**src/rtl/uart_cmd_pkg.sv**
```systemverilog
// uart_cmd_pkg: shared states, error codes and defaults for the UART command controller
package uart_cmd_pkg;
  typedef enum logic [2:0] {S_IDLE, S_ADDR, S_LEN, S_DATA, S_CHK, S_COMMIT} uart_cmd_state_t;
  typedef enum logic [1:0] {ERR_LEN = 2'd0, ERR_CHK = 2'd1, ERR_TIMEOUT = 2'd2, ERR_OVERRUN = 2'd3} uart_cmd_err_t;
  localparam logic [7:0] SYNC_BYTE_DEF = 8'hA5;
endpackage

```
**src/rtl/uart_cmd_timer.sv**
```systemverilog
// uart_cmd_timer: inter-byte timeout counter, pulses expire once it reaches TIMEOUT_CYCLES-1
module uart_cmd_timer #(
  parameter int TIMEOUT_CYCLES = 174
) (
  input  logic clk,
  input  logic n_rst,
  input  logic clr,
  input  logic en,
  output logic expire
);
  localparam int CW = $clog2(TIMEOUT_CYCLES + 1);
  logic [CW-1:0] cnt;
  always_ff @(posedge clk or negedge n_rst)
    if (!n_rst) cnt <= '0;
    else cnt <= (clr || !en) ? '0 : cnt + CW'(1);
  assign expire = en && cnt == CW'(TIMEOUT_CYCLES - 1);
endmodule

```
**src/rtl/uart_cmd_ctrl.sv**
```systemverilog
// uart_cmd_ctrl: frames uart_rx bytes (SYNC ADDR LEN DATA.. [CHK]) into buffered register-write bursts
// Checksum byte and CHK error exist only when UART_CMD_CHK_EN is defined.
module uart_cmd_ctrl
  import uart_cmd_pkg::*;
#(
  parameter int         CLK_FREQ     = 50000000,
  parameter int         BAUD_RATE    = 115200,
  parameter logic [7:0] SYNC_BYTE    = SYNC_BYTE_DEF,
  parameter int         ADDR_W       = 8,
  parameter int         MAX_LEN      = 8,
  parameter int         TIMEOUT_BITS = 20
) (
  input  logic              clk,
  input  logic              n_rst,
  input  logic              i_data_valid,
  input  logic [7:0]        i_data,
  output logic              o_wr_valid,
  input  logic              i_wr_ready,
  output logic [ADDR_W-1:0] o_wr_addr,
  output logic [7:0]        o_wr_data,
  output logic              o_done,
  output logic              o_err,
  output logic [1:0]        o_err_code,
  output logic              o_busy
);
  // Round to nearest: an exact integer ratio must not be bumped up by the +0.5.
  localparam int TIMEOUT_CYCLES = $rtoi(real'(TIMEOUT_BITS) * real'(CLK_FREQ) / real'(BAUD_RATE) + 0.5);
  localparam int LW = $clog2(MAX_LEN + 1);
  localparam int IW = MAX_LEN > 1 ? $clog2(MAX_LEN) : 1;
`ifdef UART_CMD_CHK_EN
  localparam uart_cmd_state_t S_AFTER_DATA = S_CHK;
`else
  localparam uart_cmd_state_t S_AFTER_DATA = S_COMMIT;
`endif
  uart_cmd_state_t state, state_n;
  uart_cmd_err_t code_n;
  logic [ADDR_W-1:0] base;
  logic [LW-1:0] len, idx;
  logic [7:0] mem [2**IW];
  logic expire, err_n, done_n, accept, last_data, last_wr, bad_len;
  assign accept    = state == S_COMMIT && i_wr_ready;
  assign last_wr   = accept && idx + LW'(1) == len;
  assign last_data = state == S_DATA && i_data_valid && idx + LW'(1) == len;
  assign bad_len   = i_data == 8'd0 || int'(i_data) > MAX_LEN;
  uart_cmd_timer #(.TIMEOUT_CYCLES(TIMEOUT_CYCLES)) u_timer (
    .clk    (clk),
    .n_rst  (n_rst),
    .clr    (i_data_valid || state_n != state),
    .en     (state inside {S_ADDR, S_LEN, S_DATA, S_CHK}),
    .expire (expire)
  );
`ifdef UART_CMD_CHK_EN
  logic [7:0] chk;
  always_ff @(posedge clk or negedge n_rst)
    if (!n_rst) chk <= '0;
    else if (i_data_valid) chk <= state == S_ADDR ? i_data : chk ^ i_data;
`endif
  always_ff @(posedge clk or negedge n_rst)
    if (!n_rst) state <= S_IDLE;
    else state <= state_n;
  always_comb begin
    state_n = state;
    err_n   = 1'b0;
    code_n  = ERR_LEN;
    done_n  = 1'b0;
    case (state)
      S_IDLE: state_n = i_data_valid && i_data == SYNC_BYTE ? S_ADDR : S_IDLE;
      S_ADDR: state_n = i_data_valid ? S_LEN : S_ADDR;
      S_LEN: begin
        state_n = i_data_valid ? (bad_len ? S_IDLE : S_DATA) : S_LEN;
        err_n   = i_data_valid && bad_len;
      end
      S_DATA: state_n = last_data ? S_AFTER_DATA : S_DATA;
      S_CHK: begin
`ifdef UART_CMD_CHK_EN
        state_n = i_data_valid ? (i_data == chk ? S_COMMIT : S_IDLE) : S_CHK;
        err_n   = i_data_valid && i_data != chk;
        code_n  = ERR_CHK;
`else
        state_n = S_IDLE;
`endif
      end
      S_COMMIT: begin
        state_n = last_wr ? S_IDLE : S_COMMIT;
        done_n  = last_wr;
        err_n   = i_data_valid;
        code_n  = ERR_OVERRUN;
      end
      default: state_n = S_IDLE;
    endcase
    // A byte arriving on the expiry cycle takes precedence over the timeout.
    if (expire && !i_data_valid) begin
      state_n = S_IDLE;
      err_n   = 1'b1;
      code_n  = ERR_TIMEOUT;
    end
  end
  always_ff @(posedge clk or negedge n_rst)
    if (!n_rst) begin
      base       <= '0;
      len        <= '0;
      idx        <= '0;
      o_err      <= 1'b0;
      o_err_code <= '0;
      o_done     <= 1'b0;
    end else begin
      o_err      <= err_n;
      o_err_code <= err_n ? code_n : '0;
      o_done     <= done_n;
      if (i_data_valid && state == S_ADDR) base <= ADDR_W'(i_data);
      if (i_data_valid && state == S_LEN) begin
        len <= LW'(i_data);
        idx <= '0;
      end
      if (i_data_valid && state == S_DATA) idx <= last_data ? '0 : idx + LW'(1);
      if (accept) idx <= idx + LW'(1);
    end
  always_ff @(posedge clk)
    if (i_data_valid && state == S_DATA) mem[idx[IW-1:0]] <= i_data;
  assign o_wr_valid = state == S_COMMIT;
  assign o_wr_addr  = o_wr_valid ? base + ADDR_W'(idx) : '0;
  assign o_wr_data  = o_wr_valid ? mem[idx[IW-1:0]] : '0;
  assign o_busy     = state != S_IDLE;
endmodule
```
**config.mk**
```make
export PLATFORM = ihp-sg13g2
export DESIGN_NAME = uart_cmd_ctrl
export DESIGN_NICKNAME = d
export VERILOG_FILES = /design/src/rtl/uart_cmd_pkg.sv /design/src/rtl/uart_cmd_timer.sv /design/src/rtl/uart_cmd_ctrl.sv
export SDC_FILE = /design/constraint.sdc
export NUM_CORES = 1
export LEC_CHECK = 0
export BUFFER_PORTS_ARGS = -buffer_cell sg13g2_buf_2
export CORE_ASPECT_RATIO = 1.75
export CORE_MARGIN = 20
export CORE_UTILIZATION = 41
export CTS_CLUSTER_DIAMETER = 200
export CTS_CLUSTER_SIZE = 4
export DETAILED_ROUTE_END_ITERATION = 12
export GPL_TIMING_DRIVEN = 0
export HOLD_SLACK_MARGIN = 0.1
export REMOVE_ABC_BUFFERS = 1
export SLEW_MARGIN = 20
export SYNTH_ARGS = -nofsm -noshare
export SYNTH_HDL_FRONTEND = slang
export SYNTH_SLANG_ARGS = --single-unit
```
**constraint.sdc**
```tcl
create_clock -name clk -period 1.85 [get_ports clk]
set_clock_uncertainty 0.2 [all_clocks]
set_input_delay 0 -clock clk [delete_from_list [all_inputs] [get_ports clk]]
set_output_delay 0 -clock clk [all_outputs]
set_load 0.005 [all_outputs]
```
==> out/results.ini, run 1 <==
[critical_path]
r2r-end=u_timer.cnt[13]
path_class=register to register
crit_chain=buf_8, buf_4, nand2_2, nor3_2, a221oi_1, buf_2, o21ai_1, o21ai_1, xor2_1, buf_8, nor3_1
slowest_delay_ns=0.23
critPathRequiredTime_ns=1.82
crit_start=idx[1]
reg2reg_setup_slack_ns=0.06
crit_fanout=8
arrival_ns=1.75
setup.worst_path.end_class=register
worst_setup_path_start_kind=register
r2r_cells=11
cpMaxStageDelayCell=dfrbpq_2
cp-endpoint=u_timer.cnt[13]
critPathTopFamily=buffers and inverters
cp.depth=11
r2r_start=idx[1]
crit_buf_inv=4

[placement]
io_buffers=33
dp_hpwl_mm=12.37
post_dp_cell_area_mm2=0.009892
gp_congestion=0.4885

[floorplan]
die_h_um=237.9
core_area_mm2=0.02175
boundaryPins=34
n_tap_cell=0
die_x_um=153.1
start_util=0.4219
num_rows=51
die_area_mm2=0.03641

[sta]
setup_viol=0
worst_slew_pin_slew_ns=0.3268
tns_ns=0
finalHoldViolations=0
drv_slew=0
period_share=0.9673
fmax_mhz=558.8
rsz0062_at_grt=true
fin_crit_ns=1.789
drv_fanout=1
whs_ns=0.1060
maxSlewHeadroom=0.8697

[routing]
first_iter_violations=137
vias=3533
routed_wl_mm=17.09
drt_pass1_iterations=4
drc=0
vias_per_cell=6.029
postRouteAntennaNets=0
routedWlPerCell_um=29.16

[global_routing]
grt.total_usage=0.06478
grt_max_degree=17
grt_pass1_vias=3710
gr-usage-metal2=0.1744
antenna_found_initial=0
gr-total-overflow=0
grtUsagemetal4=0.004074
grt_util_metal3=0.09086
grt-busiest-layer=Metal2
grt_pass1_wl_mm=26.06

[synthesis]
yosysUniqueCellTypes=33
synthCells=426
ys.flop_type=dfrbpq_1
ys_seq_elements=101
yosysSeqAreaShare=0.5394
synth_area_per_cell_um2=21.53
netlist_area_mm2=0.009174
synth_top_area_frac=0.5394
synthTopCellsByArea=dfrbpq_1 (54%), mux2_1 (15%), mux4_1 (6.6%), xnor2_1 (3.0%), nor2_1 (2.2%)
synth_most_common_cell=dfrbpq_1
yosysWarnings=1
yosys.area.top_type=dfrbpq_1
synth_top_cells_by_count=dfrbpq_1 (101), mux2_1 (76), nor2_1 (28)

[cts]
cts_buffer_depth=2
htree_levels=4
clk_pin_slew_ns=0.03
clock-root-buffer=buf_8
clock-sinks=101
numCtsBuffers=17
clock_latency_ns=0.30
tritoncts=built

[cells_and_area]
diodes=0
final_layout_size_suffix_gt1_frac=0.1689
fillers=1163
layout.nets=589
postLayoutCellArea_mm2=0.01151
area_delta_synth_final_pct=25.48

[power]
vdd.ir_drop.worst_uv=5252
powerDensity_mw_per_mm2=700.0
p_leak_nw=719.1

[flow_run]
max_cap_violations=0

[run_status]
violations=max-fanout violations
outcome=finished, violations left

[worst_hold_path]
hold_class=primary input to register
hold_path_depth=3
worstHoldStart=i_data[1]

-- logic make-up (layout without fill, tap and decap cells) --
logic type / count (synthesis) / after routing / synth area share
AO/OA/AOI/OAI: 29 / 29 / 0.03085
AND/OR/NAND/NOR: 131 / 131 / 0.1276
buffers and inverters: 44 / 141 / 0.04035
flip-flops: 101 / 101 / 0.5394
XOR/XNOR: 28 / 28 / 0.04430
multiplexers: 92 / 92 / 0.2168
other: 1 / 64 / 0.0007911
-- routing by layer --
metal   up-vias  wire (um)
Metal1     1830          -
Metal2     1602       9375
Metal3      101       6605
Metal4        0       1109
Metal5        -          0
-- cell type report --
type / instances / area [um^2] / area share
inverters: 9 / 48.99 / 0.004256
clock inverters: 11 / 59.88 / 0.005202
repair buffers: 104 / 1259 / 0.1094
tie cells: 64 / 464.5 / 0.04035
multi-input cells: 280 / 3975 / 0.3454
clock buffers: 17 / 749.3 / 0.06510
flip-flops and latches: 101 / 4953 / 0.4303
-- sequential cells by signal, indices dropped and copies added (netlist names) --
register,cells
o_err_code,2
mem,64
len,4
idx,4
state,3
o_err,1
base,8
o_done,1
u_timer.cnt,14
-- power by group --
group / internal, mW / switching, mW
sequential: 3.80 / 0.276
combinational: 1.23 / 0.791
clock: 1.31 / 0.654
total: 6.34 / 1.72
-- worst min-delay path, stage by stage --
cell and delay (ns):
dlygate4sd3_1 0.35, buf_2 0.10, mux2_1 0.09
-- what timing repair did --
action,CTS,global route
endpoints found under the hold margin,112,0
resized for setup,34,14
setup buffers,11,10
endpoints found under the setup margin,85,27
pin swaps,10,7
hold buffers,14,0
-- cell usage in the layout (no fill, tap or decap), types with 11 or more instances in the layout --
| master | instances |
|---|---|
| buf_16 | 18 |
| nor2_1 | 25 |
| dlygate4sd3_1 | 14 |
| buf_1 | 35 |
| mux2_1 | 76 |
| inv_1 | 20 |
| dfrbpq_1 | 98 |
| nor3_2 | 11 |
| mux4_1 | 16 |
| buf_8 | 14 |
| a21oi_1 | 12 |
| nand2_1 | 24 |
| buf_2 | 37 |
| nand2b_1 | 13 |
| tiehi | 64 |
| xnor2_1 | 19 |
-- metrics by stage --
| stage | instances | util | setup WS (ns) | total power, mW |
|---|---|---|---|---|
| floorplan | 454 | - | -0.1706 | 5.352 |
| global placement | 487 | 0.4419 | -0.8859 | 5.696 |
| detailed placement | 526 | 0.4549 | -0.8195 | 5.754 |
| CTS | 576 | 0.5178 | 0.004551 | 7.929 |
| global route | 586 | 0.5293 | -0.04138 | 8.360 |
| finish | 586 | 0.5293 | 0.06055 | 8.057 |
-- worst min path at each step --
stage / endpoint
finish: mem[5][1]
global route: mem[2][4]
CTS: mem[1][4]
detailed placement: o_done
global placement: o_done
floorplan: o_done
Note: power is estimated with default switching activity, not from simulation.
==> inputs of run 2 (changes only) <==
- RECOVER_POWER: not set -> 50
- SKIP_CTS_REPAIR_TIMING: not set -> 1
==> run 2 against run 1 <==
Effect of this change: non-clock buffer count fell by 1; clock power is essentially flat; the run still ends with max-fanout violations unresolved; utilization is 0.26 points lower; via count rose by 0.59%.
==> out/results.ini, run 2 (synthesized netlist as in run 1, its figures left out) <==
[power]
vdd.ir_drop.worst_uv=9290
power.total_mw=8.058
p_leak_nw=720.5
powerDensity_mw_per_mm2=703.5

[critical_path]
worst_setup_path_start_kind=register
r2r_start=idx[2]
reg2reg_setup_slack_ns=0.02
arrival_ns=1.81
r2r-end=u_timer.cnt[7]
r2r_cells=12
crit_fanout=8
setup.worst_path.end_class=register
path_class=register to register
critPathRequiredTime_ns=1.83

[cts]
tritoncts=built
cts_buffer_depth=2
clock-root-buffer=buf_8
clock_latency_ns=0.30
htree_levels=4
clock-sinks=101
clk_pin_slew_ns=0.03
numCtsBuffers=17

[sta]
worst_slew_pin_slew_ns=0.3622
rsz0062_at_grt=true
finalHoldViolations=0
drv_slew=0
drv_fanout=1
setup_viol=0
maxSlewHeadroom=0.8556
period_share=0.9891
fmax_mhz=546.5
tns_ns=0
fin_crit_ns=1.830

[worst_hold_path]
hold_class=primary input to register
whs_endpoint=mem[5][7]
hold_path_depth=3
worstHoldStart=i_data[7]

[floorplan]
core_area_mm2=0.02175
die_x_um=153.1
start_util=0.4219
num_rows=51
die_area_mm2=0.03641
boundaryPins=34
n_tap_cell=0
die_h_um=237.9

[global_routing]
gr-usage-metal2=0.1694
grt_max_degree=17
gr-total-overflow=0
grt.total_usage=0.06295
grt_pass1_wl_mm=25.33
grtUsagemetal4=0.001358
antenna_found_initial=0
grt_util_metal3=0.09038
grt_pass1_vias=3602
grt-busiest-layer=Metal2

[run_status]
violations=max-fanout violations
outcome=finished, violations left

[cells_and_area]
largest_reg_flops=64
mostFrequentLayoutCells=dfrbpq_1 (98), mux2_1 (76), tiehi (64), buf_1 (44), buf_2 (28)
final_layout_size_suffix_gt1_frac=0.1521
final_common_cell=dfrbpq_1
diodes=0
stdcell_count=585
area_delta_synth_final_pct=24.86
layout.nets=588
fillers=1165

[routing]
routedWlPerCell_um=28.70
vias_per_cell=6.075
drc=0
drt_pass1_iterations=4
vias=3554
first_iter_violations=156
postRouteAntennaNets=0
routed_wl_mm=16.79

[placement]
dp_cells=526
dp_hpwl_mm=12.37
gp_congestion=0.4885
io_buffers=33

[flow_run]
max_cap_violations=0

run 2: layout make-up:
| class | instances | area [um^2] | share of cell area |
|---|---|---|---|
| Sequential cell | 101 | 4953 | 0.4324 |
| Multi-Input combinational cell | 280 | 3977 | 0.3472 |
| Tie cell | 64 | 464.5 | 0.04055 |
| Clock buffer | 17 | 749.3 | 0.06542 |
| Timing Repair Buffer | 103 | 1201 | 0.1049 |
| Inverter | 9 | 48.99 | 0.004277 |
| Clock inverter | 11 | 59.88 | 0.005227 |
run 2: metrics by stage:
step                      setup WS, ns  hold WS, ns  utilization  instance area [um^2]
after floorplan                -0.1706      -0.1095            -                  9310
after global placement         -0.8859     -0.01836       0.4419                  9609
after detailed placement       -0.8195    -0.005679       0.4549                  9892
after CTS                      -0.8588      -0.3240       0.4921                 10700
after global routing          -0.06023       0.1056       0.5267                 11450
final                          0.02016       0.1100       0.5267                 11450
run 2: routing by layer:
| metal | part of all wire | routed length, um |
|---|---|---|
| Metal2 | 0.56 | 9410 |
| Metal5 | 0 | 0 |
| Metal3 | 0.40 | 6671 |
| Metal4 | 0.042 | 707 |
run 2: power by group:
group	total (mW)	switching (mW)	internal [mW]
clock network	1.96	0.649	1.31
logic	2.03	0.795	1.24
registers	4.06	0.266	3.80
run 2: critical path, stage by stage (launching register included):
cell and delay [ns]:
dfrbpq_2 0.19, buf_2 0.11, buf_8 0.10, buf_8 0.08
xor2_1 0.17, nor2_1 0.08, a221oi_1 0.14, buf_1 0.12
o21ai_1 0.09, o21ai_1 0.08, xor2_1 0.19, buf_8 0.13
nor3_2 0.03
run 2: worst max-delay path by stage:
stage,depth (start not counted),slack (ns),startpoint,endpoint
after floorplan,7,-0.17,idx[0],u_timer.cnt[8]
after detailed placement,6,-0.82,idx[0],mem[3][4]
after global placement,3,-0.89,idx[0],mem[3][4]
after CTS,5,-0.86,idx[0],mem[0][6]
after global routing,12,-0.06,idx[2],u_timer.cnt[0]
final,12,0.02,idx[2],u_timer.cnt[7]
==> inputs of run 3 (changes only) <==
- REMOVE_ABC_BUFFERS: 1 -> not set
==> run 3 against run 2 <==
Effect of this change: the run still ends with max-fanout violations unresolved; critical path depth down 2; register-to-register slack gained 0.04 ns; non-clock buffer count up 8; combinational power is 4% lower; wire length grew 8.2%; highest routed layer unchanged.
==> out/results.ini, run 3 (synthesized netlist as in run 1, its figures left out) <==
[run_status]
outcome=finished, violations left
violations=max-fanout violations

[sta]
fin_crit_ns=1.794
worst_slew_pin_slew_ns=0.3172
period_share=0.9700
fin_ws_ns=0.05558
fmax_mhz=557.3
drv_slew=0
maxSlewHeadroom=0.8735
drv_fanout=1
finalHoldViolations=0
setup_viol=0

[cells_and_area]
area_delta_synth_final_pct=22.75
largest_reg_flops=64
stdcell_count=593
postLayoutCellArea_mm2=0.01126
mostFrequentLayoutCells=dfrbpq_1 (101), mux2_1 (76), tiehi (64), buf_1 (46), buf_2 (44)
layout.nets=596
final_common_cell=dfrbpq_1
diodes=0
final_layout_size_suffix_gt1_frac=0.1282

[global_routing]
grt_pass1_vias=3752
grt.total_usage=0.06864
grt_max_degree=17
gr-total-overflow=0
grt_pass1_wl_mm=27.39
antenna_found_initial=0

[cts]
numCtsBuffers=17
clock-root-buffer=buf_8
clk_pin_slew_ns=0.03
htree_levels=4
tritoncts=built
clock_latency_ns=0.31
clock-sinks=101
cts_buffer_depth=2

[routing]
routed_wl_mm=18.17
postRouteAntennaNets=0
vias_per_cell=6.165
routedWlPerCell_um=30.65
first_iter_violations=185
vias=3656
drc=0
drt_pass1_iterations=4

[placement]
gp_congestion=0.4910
dp_slack_ns=-0.1483
dp_cells=547
io_buffers=32
dp_hpwl_mm=13.59
post_dp_cell_area_mm2=0.01011

[critical_path]
worst_setup_path_start_kind=register
setup.worst_path.end_class=register
critPathRequiredTime_ns=1.83
crit_fanout=8
arrival_ns=1.78
path_class=register to register

[power]
p_leak_nw=724.9
vdd.ir_drop.worst_uv=6602
powerDensity_mw_per_mm2=706.4

[floorplan]
die_area_mm2=0.03641
n_tap_cell=0
num_rows=51
start_util=0.4219
die_x_um=153.1
die_h_um=237.9
boundaryPins=34
core_area_mm2=0.02175

[worst_hold_path]
hold_class=register to register

[flow_run]
max_cap_violations=0

## run 3: critical path, cell delays in order (launching register included)
cell	delay [ns]
dfrbpq_1	0.21
buf_16	0.09
buf_4	0.11
xor2_1	0.16
nor2_1	0.07
a221oi_1	0.23
o21ai_1	0.14
o21ai_1	0.09
xor2_1	0.15
buf_2	0.14
nor3_1	0.10
## run 3: cell type report
type / instances / area (um^2)
inverter: 9 / 48.99
sequential: 101 / 4948
clock inverter: 11 / 59.88
timing repair buffer: 76 / 789.3
fill: 1194 / 10490
multi-input combinational: 280 / 3870
tie: 64 / 464.5
buffer: 35 / 330.2
clock buffer: 17 / 749.3
## run 3: final timing paths
path | from | end | slack (ns) | depth (start not counted)
min | mem[5][4] | mem[5][4] | 0.12 | 1
min reg2reg | mem[5][4] | mem[5][4] | 0.12 | 1
min in group asynchronous | n_rst | u_timer.cnt[4] | 0.20 | 3
max in group asynchronous | n_rst | idx[2] | 0.93 | 4
max | idx[2] | u_timer.cnt[5] | 0.06 | 10
max reg2reg | idx[2] | u_timer.cnt[5] | 0.06 | 10
## run 3: report_power, final
part / switching (mW) / internal, mW
logic: 0.803 / 1.15
clock network: 0.665 / 1.31
registers: 0.234 / 3.79
## run 3: metrics by stage
| step | hold slack (ns) | setup TNS (ns) | utilization | total power, mW |
|---|---|---|---|---|
| finish | 0.1157 | 0 | 0.5178 | 7.954 |
| global route | 0.1270 | -0.03808 | 0.5178 | 8.260 |
| CTS | -0.3210 | -3.377 | 0.5021 | 7.869 |
| detailed placement | -0.001677 | -1.047 | 0.4649 | 5.872 |
| global placement | -0.001031 | 0 | 0.4562 | 5.765 |
| floorplan | -0.1095 | 0 | - | 5.427 |
## run 3: routing by layer
| metal | global-route usage | routed length, um | part of all wire |
|---|---|---|---|
| Metal2 | 0.1901 | 10330 | 0.57 |
| Metal3 | 0.09343 | 7042 | 0.39 |
| Metal4 | 0.002716 | 806 | 0.044 |
| Metal5 | 0 | 0 | 0 |
